==> src/rtl/pitch_sdram_arbiter.sv <==
// Two-client round-robin arbiter onto a single Avalon-MM SDRAM master port.
// One single-word transaction in flight at a time; reads are bounded by TIMEOUT.
module pitch_sdram_arbiter #(
    parameter int TIMEOUT = 1023
) (
    input  logic        i_clk,
    input  logic        i_rst,
    input  logic        c0_read,
    input  logic        c0_write,
    input  logic [22:0] c0_addr,
    input  logic [31:0] c0_writedata,
    output logic [31:0] c0_readdata,
    output logic        c0_finished,
    input  logic        c1_read,
    input  logic        c1_write,
    input  logic [22:0] c1_addr,
    input  logic [31:0] c1_writedata,
    output logic [31:0] c1_readdata,
    output logic        c1_finished,
    output logic        o_timeout,
    output logic [22:0] avm_address,
    output logic        avm_read,
    output logic        avm_write,
    output logic [31:0] avm_writedata,
    input  logic [31:0] avm_readdata,
    input  logic        avm_waitrequest,
    input  logic        avm_readdatavalid
);

    localparam int CW = $clog2(TIMEOUT + 1);

    typedef enum logic [1:0] {IDLE, ISSUE, WAIT_DATA, DONE} state_t;

    state_t        state_q, state_d;
    logic          gnt_q, gnt_d;
    logic          ptr_q, ptr_d;
    logic          op_q, op_d;
    logic [22:0]   addr_q, addr_d;
    logic [31:0]   wdata_q, wdata_d;
    logic [CW-1:0] cnt_q, cnt_d;
    logic          to_q, to_d;
    logic [31:0]   rd0_q, rd0_d;
    logic [31:0]   rd1_q, rd1_d;

    logic          req0, req1, sel;
    logic [CW-1:0] cnt_inc;

    assign req0    = c0_read | c0_write;
    assign req1    = c1_read | c1_write;
    assign cnt_inc = cnt_q + CW'(1);

    always_ff @(posedge i_clk or posedge i_rst) begin
        if (i_rst) begin
            state_q <= IDLE;
            gnt_q   <= 1'b0;
            ptr_q   <= 1'b0;
            op_q    <= 1'b0;
            addr_q  <= '0;
            wdata_q <= '0;
            cnt_q   <= '0;
            to_q    <= 1'b0;
            rd0_q   <= '0;
            rd1_q   <= '0;
        end else begin
            state_q <= state_d;
            gnt_q   <= gnt_d;
            ptr_q   <= ptr_d;
            op_q    <= op_d;
            addr_q  <= addr_d;
            wdata_q <= wdata_d;
            cnt_q   <= cnt_d;
            to_q    <= to_d;
            rd0_q   <= rd0_d;
            rd1_q   <= rd1_d;
        end
    end

    always_comb begin
        state_d = state_q;
        gnt_d   = gnt_q;
        ptr_d   = ptr_q;
        op_d    = op_q;
        addr_d  = addr_q;
        wdata_d = wdata_q;
        cnt_d   = cnt_q;
        to_d    = 1'b0;
        rd0_d   = rd0_q;
        rd1_d   = rd1_q;
        sel     = 1'b0;
        case (state_q)
            IDLE: begin
                if (req0 | req1) begin
                    // ptr_q names the client that lost (or was not granted) last time
                    sel     = (req0 & req1) ? ptr_q : req1;
                    gnt_d   = sel;
                    ptr_d   = ~sel;
                    op_d    = sel ? c1_write : c0_write;
                    addr_d  = sel ? c1_addr : c0_addr;
                    wdata_d = sel ? c1_writedata : c0_writedata;
                    cnt_d   = '0;
                    state_d = ISSUE;
                end
            end
            ISSUE: begin
                if (!avm_waitrequest)
                    state_d = op_q ? DONE : WAIT_DATA;
            end
            WAIT_DATA: begin
                if (avm_readdatavalid) begin
                    if (gnt_q) rd1_d = avm_readdata;
                    else       rd0_d = avm_readdata;
                    state_d = DONE;
                end else if (cnt_inc == CW'(TIMEOUT)) begin
                    if (gnt_q) rd1_d = '0;
                    else       rd0_d = '0;
                    to_d    = 1'b1;
                    state_d = DONE;
                end else begin
                    cnt_d = cnt_inc;
                end
            end
            DONE:    state_d = IDLE;
            default: state_d = IDLE;
        endcase
    end

    assign avm_read      = (state_q == ISSUE) & ~op_q;
    assign avm_write     = (state_q == ISSUE) &  op_q;
    assign avm_address   = addr_q;
    assign avm_writedata = wdata_q;
    assign c0_finished   = (state_q == DONE) & ~gnt_q;
    assign c1_finished   = (state_q == DONE) &  gnt_q;
    assign o_timeout     = to_q;
    assign c0_readdata   = rd0_q;
    assign c1_readdata   = rd1_q;

endmodule

==> config.mk <==
export PLATFORM = ihp-sg13g2
export DESIGN_NAME = pitch_sdram_arbiter
export DESIGN_NICKNAME = d
export VERILOG_FILES = /design/src/rtl/pitch_sdram_arbiter.sv
export SDC_FILE = /design/constraint.sdc
export NUM_CORES = 1
export LEC_CHECK = 0
export BUFFER_PORTS_ARGS = -buffer_cell sg13g2_buf_2
export CAP_MARGIN = 20
export CORE_MARGIN = 20
export CORE_UTILIZATION = 54
export CTS_CLUSTER_SIZE = 6
export DETAILED_ROUTE_END_ITERATION = 8
export PLACE_DENSITY = 0.94
export SYNTH_ARGS = -nofsm -noshare
export SYNTH_HDL_FRONTEND = slang
export SYNTH_SLANG_ARGS = --single-unit
==> constraint.sdc <==
create_clock -name i_clk -period 7.9 [get_ports i_clk]
set_input_delay 1.185 -clock i_clk [delete_from_list [all_inputs] [get_ports i_clk]]
set_output_delay 1.185 -clock i_clk [all_outputs]
set_load 0.01 [all_outputs]
==> Yosys cells after proc, flatten, opt, wreduce, memory -nomap -nowiden <==
Index checks and enable logic that the tools add are counted.
{ "op_classes": {"n_addsub": 1, "n_eq_ne": 9, "n_mux": 25, "bitwise_logic": 11, "reduce_logical": 8} }
{ "op_table": {"columns": ["operator", "count"], "rows": [
  ["$mux W32", 9],
  ["$mux W10", 3],
  ["$mux W23", 1],
  ["$pmux W10 S2", 1],
  ["$add A10 B1 Y10 const B", 1],
  ["$eq A10 B10 Y1 const B", 1],
  ["$reduce_and A3 Y1", 3],
  ["$mux W2", 4],
  ["$ne A2 B2 Y1 const B", 4],
  ["$pmux W2 S4", 1],
  ["$mux W1", 6],
  ["$and A1 B1 Y1", 5],
  ["$eq A2 B2 Y1 const B", 2],
  ["$reduce_and A4 Y1", 1],
  ["$reduce_bool A2 Y1", 2],
  ["$ne A3 B3 Y1 const B", 1],
  ["$not A1 Y1", 3],
  ["$or A1 B1 Y1", 3],
  ["$eq A2 B1 Y1 const B", 1],
  ["$logic_not A2 Y1", 1],
  ["$reduce_and A2 Y1", 1]
]} }
{ "word_totals": {"regBits": 135, "input_bits": 150, "output_inout_bits": 124, "elab_cells": 64} }

==> Logic depth before layout (Yosys ltp) <==
Gate-level depths: netlist of the first run.
{ "logic_depth": {"ltp_word": 5, "ltp_mapped": 8, "ltp_nobuf": 4} }

==> Worst setup path after synthesis of the first run <==
Ideal clock, no wire load.
{ "synth_timing": {"path_type": "input -> register", "startpoint": "input port c1_read", "endpoint": "register wdata_q[10], in the netlist avm_writedata[10]", "setup_time_ns": 0.122, "arrival_ns": 1.922, "t_required_ns": 7.778, "slack_ns": 5.856, "cell_stages": 7, "n_path_buf": 3, "path_cell_list": "or2_1 -> o21ai_1 -> buf_2 -> buf_8 -> buf_2 -> mux2_1 -> mux2_1"} }
{ "synth_between": {"elab_chain_len": 4, "elab_cells_between_ends": 6, "classes_between": "mux: 2; bitwise: 3; reduce/logical: 1"} }
{ "synth_lines": {"columns": ["item", "line_no", "source"], "rows": [
  ["from (decl)", "14", "input logic c1_read,"],
  ["$or A1 B1 Y1 *", "49", "assign req1 = c1_read | c1_write;"],
  ["$and A1 B1 Y1", "94", "sel = (req0 & req1) ? ptr_q : req1;"],
  ["$mux W1", "94", null],
  ["$mux W32", "99", "wdata_d = sel ? c1_writedata : c0_writedata;"],
  ["to (signal assigned)", "70", "wdata_q <= wdata_d;"],
  ["to (decl)", "39", "logic [31:0] wdata_q, wdata_d;"]
]} }
Mark *: on every way between the ends. The rest lies on a longest branch, timed or not.
A chain may end at the register's enable or synchronous reset.

==> Worst setup path in the final report of the first run <==
{ "layout_timing": {"startpoint": "input port c0_write", "endpoint": "register wdata_q[14], in the netlist avm_writedata[14]"} }
{ "layout_between": {"elab_chain_len": 4, "elab_cells_between_ends": 6, "classes_between": "mux: 2; bitwise: 3; reduce/logical: 1"} }
{ "layout_lines": {"columns": ["item", "line_no", "source"], "rows": [
  ["from (decl)", "9", "input logic c0_write,"],
  ["$or A1 B1 Y1 *", "48", "assign req0 = c0_read | c0_write;"],
  ["$and A1 B1 Y1", "94", null],
  ["$mux W1", "94", null],
  ["$mux W32", "99", null]
]} }
Marked as above.

==> impl_results.md, run 1 <==
* Cell area power density at 202.8 nW/um^2
* Dominant cells by area after synthesis: dfrbpq_1 57%, mux2_1 18%, a21o_1 7.4%
* Clk Latency, worst-skew pair at 0.36 ns
* Vias at 5351
* VDD IR max at 0.001348 V
* Most common library cells after synthesis: 135 x dfrbpq_1, 113 x mux2_1, 76 x nor2_1, 68 x a21o_1, 38 x nand2_1
* GR Util All Layers at 0.1091
* Final Hold Viols at 0
* Slew Limit Fails at 0
* Post-route DRC violation count at 0
* Initial core utilization at 0.5547
* Die width at 187.2 um
* Lkg Pwr at 0.5017 uW
* CTS buffer count at 49
* Max-fanout violation count at 1
* Power Total at 3151 uW
* Hold Worst Slack at 0.3048 ns
* Mapped Nets at 696
* CTS tree: built
* Highest clock rate at 374.2 MHz
* Core footprint at 21100 um^2
* Htree depth at 5
* Post-CTS Setup Bufs at 0
* Share of the synthesized area in the top cell type at 0.5651
* # Max-Cap Violations at 0
* Clock Path Buffers at 3
* Final period utilization at 0.3383
* RD Place Congestion at 0.6554
* First-pass GRT wire length at 43390 um
* Pre-antenna DRT Iters at 4
* Avg WL per Cell at 32.53 um
* CP Launch Type: input port
* I/O Buffers at 273
* Place WS at 4.897 ns
* Count of cell types in the netlist at 30
* Nets@finish at 1044
* Failing checks: fanout limit
* P&R area growth vs syn at 32.78%
* Final wirelength at 29250 um
* Die H at 187.2 um
* RSZ-0062 raised after global routing: false
* Total Neg Setup Slack at 0 ns
* Fin crit period at 2.672 ns
* Diode count at 0
* Num Clock Sinks at 135
* Metal4 Wirelength at 727 um
* Via-to-Cell Ratio at 5.952
* Rows at 38
* Post-CTS Hold Buffers at 0
* Mean post-synth cell area at 21.43 um^2
* Sequential-to-total area share from yosys stat at 0.5651
* #FFs+latches synth at 135
* Most common cell in the synthesized netlist: dfrbpq_1
* Cell count after synthesis at 546
* Routed Antenna Nets at 0
* 1st-iter DRT viols at 286
* Area leader, netlist: dfrbpq_1
* Worst min path class: flip-flop to flip-flop
* Largest net degree at the start of global routing at 17
* CTS root buffer: buf_8
* Die area at 35050 um^2
* Layout Utilization at 0.7365
* Congestion Overflow GR at 0
* Slew Limit Headroom at 0.7960
* Syn. warnings at 1
* WS Path Type: input port to flip-flop
* Setup violators final at 0
* Tap Count at 0
* Worst setup path start: c0_write
* Final clock skew at 0.006248 ns
* Vias in the first global route at 5768
* Register area at 6613 um^2
* Post-synthesis cell area at 11700 um^2
* Status: finished, violations left
* Req. time, crit path at 8.13 ns
* Initial antenna violation count at 0
* HP Start: c0_readdata[14]
* Final worst setup slack at 5.228 ns
* Clock slew at reported path FFs at 0.03 ns
* Worst-path fanout max at 8
* Most used DFF post-synth: dfrbpq_1
* Multi-input gate area at 4369 um^2
* Post-DP HPWL at 22000 um
* I/O Pins at 274
* CP endpoint kind: flip-flop
* WP data arrival at 2.91 ns
* FF-to-FF Start: cnt_q[2]
* Worst Tran Pin Value at 0.5115 ns
* Fill count at 797
* Post-CTS sizing at 0
* Wl on Metal2 at 14330 um
* DR WL Metal3 at 14190 um
* Share of layout cells above drive strength 1 at 0.3637
cells by family after synthesis:
group	Yosys count	share of synthesized area
simple gates	150	0.1025
compound gates	95	0.09564
mux	113	0.1752
flops	135	0.5651
buf+inv	53	0.06155
area by class of cell:
type,instances,share of cell area
sequential,135,0.4256
multi-input combinational,358,0.2812
timing repair buffer,338,0.1897
clock buffer,49,0.09680
inverter,12,0.004204
clock inverter,7,0.002452
stage by stage:
| step | instance area [um^2] | instances |
|---|---|---|
| 2_1_floorplan | 11700 | 546 |
| 3_3_place_gp | 14000 | 843 |
| 3_5_place_dp | 14000 | 843 |
| 4_1_cts | 15540 | 899 |
| 5_1_grt | 15540 | 899 |
| 6_report | 15540 | 899 |
critical path, cell delays in order:
cell	delay, ns
buf_2	0.07
nor2_1	0.04
o21ai_1	0.24
buf_1	0.27
buf_1	0.22
buf_1	0.23
buf_1	0.27
mux2_1	0.24
mux2_1	0.14
where the power goes:
group	switching, uW	internal, uW
sequential	122	1360
clock	252	602
combinational	374	442
worst paths after layout:
kind	to	slack (ns)	cells after the start
setup / recovery	avm_writedata[14]	5.23	9
hold / removal	c0_readdata[14]	0.30	1
setup reg to reg	c1_readdata[6]	5.93	8
hold reg to reg	c0_readdata[14]	0.30	1
max in group asynchronous	avm_writedata[23]	5.83	6
min in group asynchronous	avm_address[18]	1.19	2
sequential cells by signal (all words and copies together) (netlist names):
register / count
op_q: 1
cnt_q: 10
avm_writedata: 32
gnt_q: 1
state_q: 2
o_timeout: 1
avm_address: 23
c0_readdata: 32
c1_readdata: 32
ptr_q: 1
layer usage:
| layer | up-vias | track usage | share of wire |
|---|---|---|---|
| Metal4 | 0 | 0.003036 | 0.025 |
| Metal5 | - | 0 | 0 |
| Metal2 | 2541 | 0.2555 | 0.49 |
| Metal1 | 2687 | - | - |
| Metal3 | 123 | 0.1856 | 0.49 |
layout by cell type, fill, tap and decap left out:
cell type,count
nand2b_1,2
buf_1,65
a21o_1,68
nand2_2,1
nor2b_1,1
buf_16,16
dfrbpq_1,135
nor2_1,76
or3_1,1
nand4_1,3
inv_1,19
or4_1,1
o21ai_1,16
a21oi_1,5
nand2_1,38
nor2_2,1
nand3b_1,1
mux2_1,113
buf_8,33
a22oi_1,6
nand3_1,4
and3_1,1
buf_2,273
or3_2,2
and2_1,8
nor4_1,1
nor3_1,7
or2_1,1
nor3_2,1
Note: power is estimated with default switching activity, not from simulation.
==> run 2, diff against run 1 <==
--- a/config.mk
+++ b/config.mk
@@ -8,10 +8,10 @@
 export BUFFER_PORTS_ARGS = -buffer_cell sg13g2_buf_2
 export CAP_MARGIN = 20
 export CORE_MARGIN = 20
-export CORE_UTILIZATION = 54
+export CORE_UTILIZATION = 45
 export CTS_CLUSTER_SIZE = 6
 export DETAILED_ROUTE_END_ITERATION = 8
-export PLACE_DENSITY = 0.94
+export PLACE_DENSITY = 0.84
 export SYNTH_ARGS = -nofsm -noshare
 export SYNTH_HDL_FRONTEND = slang
 export SYNTH_SLANG_ARGS = --single-unit
==> constraint.sdc (replaced) <==
create_clock -name i_clk -period 2.3 [get_ports i_clk]
set_input_delay 0.345 -clock i_clk [delete_from_list [all_inputs] [get_ports i_clk]]
set_output_delay 0.345 -clock i_clk [all_outputs]
set_load 0.01 [all_outputs]
==> impl_results.md, run 2 (synthesis results as in run 1) <==
* Post-Layout Cell Count at 898
* Power Total at 10700 uW
* First-pass GRT wire length at 40300 um
* Commonest cells after routing, fill and taps aside: 279 x buf_2, 135 x dfrbpq_1, 113 x mux2_1
* CTS root buffer: buf_8
* Post-DP HPWL at 21940 um
* Vias in the first global route at 5644
* P&R area growth vs syn at 32.82%
* Worst-path fanout max at 8
* Clock slew at reported path FFs at 0.03 ns
* Post-DP Area at 14000 um^2
* Clock Path Buffers at 3
* Non-Filler Cell Area, Final at 15540 um^2
* Final Hold Viols at 0
* I/O Pins at 274
* Final period utilization at 0.7431
* Rows at 41
* Via-to-Cell Ratio at 5.621
* Worst Tran Pin Value at 0.3828 ns
* WP data arrival at 1.95 ns
* Slew Limit Headroom at 0.8473
* Pre-antenna DRT Iters at 4
* 1st-iter DRT viols at 168
* Htree depth at 5
* Largest net degree at the start of global routing at 17
* Die H at 201.3 um
* GR Util All Layers at 0.08940
* Final wirelength at 27370 um
* I/O Buffers at 273
* Clk Latency, worst-skew pair at 0.37 ns
* Post-CTS Hold Buffers at 0
* Routed Antenna Nets at 0
* Gate power share at 0.257
* Status: finished, violations left
* Clock Power Share at 0.271
* Pint at 8256 uW
* RSZ-0062 raised after global routing: false
* WS Path Type: flip-flop to flip-flop
* Max-fanout violation count at 1
* Initial core utilization at 0.4696
* Final clock skew at 0.006824 ns
* CP Launch Type: flip-flop
* # Max-Cap Violations at 0
* CTS tree: built
* Sw power at 2443 uW
* Tap Count at 0
* Lkg Pwr at 0.7193 uW
* Post-CTS sizing at 0
* CTS buffer count at 49
* Share of layout cells above drive strength 1 at 0.3719
* Avg WL per Cell at 30.48 um
* Worst min path class: input port to flip-flop
* Congestion Overflow GR at 0
* Total Neg Setup Slack at 0 ns
* Commonest non-fill, non-tap cell in the layout: buf_2
* Die area at 40510 um^2
* Failing checks: fanout limit
* VDD IR max at 0.006559 V
* Post-CTS Setup Bufs at 0
* Cell area power density at 688.4 nW/um^2
* Initial antenna violation count at 0
* Setup violators final at 0
* Dpl cells at 842
* Nets@finish at 1043
* Sequential share of power at 0.472
* Post-route DRC violation count at 0
* Slew Limit Fails at 0
* Diode count at 0
* Req. time, crit path at 2.55 ns
* Switching Share at 0.2284
* Vias at 5048
* Highest clock rate at 585.1 MHz
* RD Place Congestion at 0.6543
* CP endpoint kind: flip-flop
* Num Clock Sinks at 135
* Core footprint at 24920 um^2
* Die width at 201.3 um
* Fin crit period at 1.709 ns
[run 2: metrics by stage]
step	utilization	hold WS, ns	worst slack, ns
floorplan	-	0.2803	0.5680
global placement	0.5618	0.2975	0.7139
detailed placement	0.5618	0.3007	0.6251
CTS	0.6237	0.1049	0.6033
global route	0.6237	0.1101	0.4556
finish	0.6237	0.1292	0.5909
[run 2: metal layers]
layer,up-vias,GRT usage,wire [um]
Metal2,2291,0.1970,13100
Metal4,0,0.0004409,414
Metal1,2692,-,-
Metal5,-,0,0
Metal3,65,0.1630,13860
[run 2: final timing paths]
check / from / to / depth (start not counted) / slack, ns
setup reg to reg: cnt_q[2] / c0_readdata[3] / 6 / 0.59
hold / removal: avm_waitrequest / state_q[1] / 2 / 0.13
min in group asynchronous: i_rst / cnt_q[2] / 3 / 0.40
setup / recovery: cnt_q[2] / c0_readdata[3] / 6 / 0.59
hold reg to reg: c1_readdata[25] / c1_readdata[25] / 1 / 0.31
max in group asynchronous: i_rst / c0_readdata[24] / 5 / 1.38
[run 2: critical path, cell delays in order (launching register included)]
cell	delay, ns
dfrbpq_1	0.25
nand4_1	0.36
nor3_2	0.21
o21ai_1	0.24
buf_1	0.20
buf_1	0.18
a21o_1	0.15
[run 2: final cells by class]
cell class	count	area (um^2)
repair buffers	337	2952
inverters	12	67.13
multi-input cells	358	4369
fillers	1195	9377
clock buffers	49	1504
clock inverters	7	38.10
flip-flops and latches	135	6613
[run 2: power groups by stage]
stage / sequential (uW) / combinational [uW] / clock (uW)
6_report: 5050 / 2750 / 2900
5_1_grt: 5140 / 2970 / 3050
4_1_cts: 5060 / 2780 / 2930
3_5_place_dp: 5060 / 2790 / 0
3_3_place_gp: 5050 / 2710 / 0
2_1_floorplan: 5170 / 1510 / 0
==> run 3, diff against run 2 <==
--- a/config.mk
+++ b/config.mk
@@ -8,10 +8,10 @@
 export BUFFER_PORTS_ARGS = -buffer_cell sg13g2_buf_2
 export CAP_MARGIN = 20
 export CORE_MARGIN = 20
-export CORE_UTILIZATION = 45
+export CORE_UTILIZATION = 50
 export CTS_CLUSTER_SIZE = 6
 export DETAILED_ROUTE_END_ITERATION = 8
-export PLACE_DENSITY = 0.84
+export PLACE_DENSITY = 0.88
 export SYNTH_ARGS = -nofsm -noshare
 export SYNTH_HDL_FRONTEND = slang
 export SYNTH_SLANG_ARGS = --single-unit
==> constraint.sdc (replaced) <==
create_clock -name i_clk -period 1.7 [get_ports i_clk]
set_input_delay 0.255 -clock i_clk [delete_from_list [all_inputs] [get_ports i_clk]]
set_output_delay 0.255 -clock i_clk [all_outputs]
set_load 0.01 [all_outputs]
==> impl_results.md, run 3 (synthesis results as in run 1) <==
* Flop2flop setup slack at 0.29 ns
* CP Launch Type: flip-flop
* VDD IR max at 0.009238 V
* Metal4 Wirelength at 226 um
* First-pass GRT wire length at 41610 um
* Place WS at 0.3219 ns
* Post-DP HPWL at 22240 um
* Non-Filler Cell Area, Final at 15620 um^2
* R2R Path End: c0_readdata[7]
* Slew Limit Fails at 0
* Nets@finish at 1053
* Max-fanout violation count at 1
* I/O Buffers at 273
* CP endpoint kind: flip-flop
* WP data arrival at 1.64 ns
* Vias at 5197
* Worst reg2reg path depth at 5
* Clock slew at reported path FFs at 0.03 ns
* Highest clock rate at 710.9 MHz
* Die H at 193.0 um
* Clock Path Buffers at 3
* Die area at 37250 um^2
* Failing checks: fanout limit
* Avg WL per Cell at 31.18 um
* Post-CTS sizing at 0
* WS Path Type: flip-flop to flip-flop
* Share of layout cells above drive strength 1 at 0.3689
* Post-CTS Setup Bufs at 0
* Worst min path class: input port to flip-flop
* Clk Latency, worst-skew pair at 0.36 ns
* Post-CTS Hold Buffers at 0
* Pre-antenna DRT Iters at 4
* Routed Antenna Nets at 0
* Post-route DRC violation count at 0
* GR Util All Layers at 0.09944
* Worst Tran Pin Value at 0.4746 ns
* I/O Pins at 274
* Congestion Overflow GR at 0
* Final wirelength at 28310 um
* Via-to-Cell Ratio at 5.724
* RSZ-0062 raised after global routing: false
* Final Hold Viols at 0
* Largest net degree at the start of global routing at 17
* Rows at 39
* Slew Limit Headroom at 0.8107
* Hold Worst Slack at 0.06744 ns
* Num Clock Sinks at 135
* Die width at 193.0 um
* Initial antenna violation count at 0
* HP Start: avm_waitrequest
* RD Place Congestion at 0.6563
* Final clock skew at 0.004336 ns
* CTS buffer count at 49
* Cell area power density at 931.6 nW/um^2
* CTS root buffer: buf_8
* Fill count at 968
* Vias in the first global route at 5758
* Final worst setup slack at 0.2933 ns
* Total Neg Setup Slack at 0 ns
* Post-DP Area at 14080 um^2
* Initial core utilization at 0.5201
* 1st-iter DRT viols at 248
* Dpl cells at 852
* Worst-path fanout max at 8
* DR WL Metal3 at 14610 um
* Diode count at 0
* Wl on Metal2 at 13470 um
* Post-Layout Cell Count at 908
* Register area at 6613 um^2
* Commonest cells after routing, fill and taps aside: 280 x buf_2, 135 x dfrbpq_1, 113 x mux2_1
* Status: finished, violations left
* Hold Path Cell Cnt at 2
* Hold Path End: state_q[1]
* Commonest non-fill, non-tap cell in the layout: buf_2
* Core footprint at 22500 um^2
* Final period utilization at 0.8275
* CTS tree: built
* Lkg Pwr at 0.5705 uW
* Tap Count at 0
* Htree depth at 5
* Req. time, crit path at 1.94 ns
* Fin crit period at 1.407 ns
* Setup violators final at 0
* Multi-input gate area at 4369 um^2
* FF-to-FF Start: cnt_q[0]
* # Max-Cap Violations at 0
* P&R area growth vs syn at 33.46%
## run 3: cell count changes in the layout (fill, tap and decap cells not counted)
| cell | previous run | this run |
|---|---|---|
| buf_2 | 279 | 280 |
| buf_1 | 58 | 67 |
## run 3: stage by stage
| step | power (uW) | utilization |
|---|---|---|
| final | 14550 | 0.6941 |
| after CTS | 14610 | 0.6941 |
| after global placement | 10520 | 0.6255 |
| after global routing | 15140 | 0.6941 |
| after floorplan | 9035 | - |
| after detailed placement | 10620 | 0.6255 |
## run 3: worst max-delay path by stage
stage,start,cells past startpoint,end,slack [ns]
2_1_floorplan,i_rst,1,avm_address[0],0.06
3_3_place_gp,c1_read,6,avm_writedata[0],0.38
3_5_place_dp,cnt_q[2],5,c0_readdata[7],0.32
4_1_cts,cnt_q[2],5,c0_readdata[7],0.32
5_1_grt,cnt_q[2],5,c0_readdata[9],0.20
6_report,cnt_q[0],5,c0_readdata[7],0.29
## run 3: final cells by class
| class | count | area share |
|---|---|---|
| clock buffers | 49 | 0.09631 |
| repair buffers | 347 | 0.1938 |
| clock inverters | 7 | 0.002440 |
| flip-flops and latches | 135 | 0.4234 |
| inverters | 12 | 0.004298 |
| multi-input cells | 358 | 0.2797 |
## run 3: power by group
part           internal [uW]  switching [uW]  total, uW
sequential              6310             536       6840
combinational           2080            1670       3740
clock                   2800            1170       3960
total                  11200            3370      14500
## run 3: critical path: stages (launching register included)
cell and delay (ns):
dfrbpq_1 0.26, nand3b_1 0.13, nor3_2 0.07, o21ai_1 0.39, buf_1 0.28, a21o_1 0.16
## run 3: per-layer routing
| metal | vias up | part of all wire | global-route usage |
|---|---|---|---|
| Metal5 | - | 0 | 0 |
| Metal3 | 67 | 0.52 | 0.1816 |
| Metal2 | 2423 | 0.48 | 0.2193 |
| Metal4 | 0 | 0.0080 | 0.0002419 |
| Metal1 | 2707 | - | - |
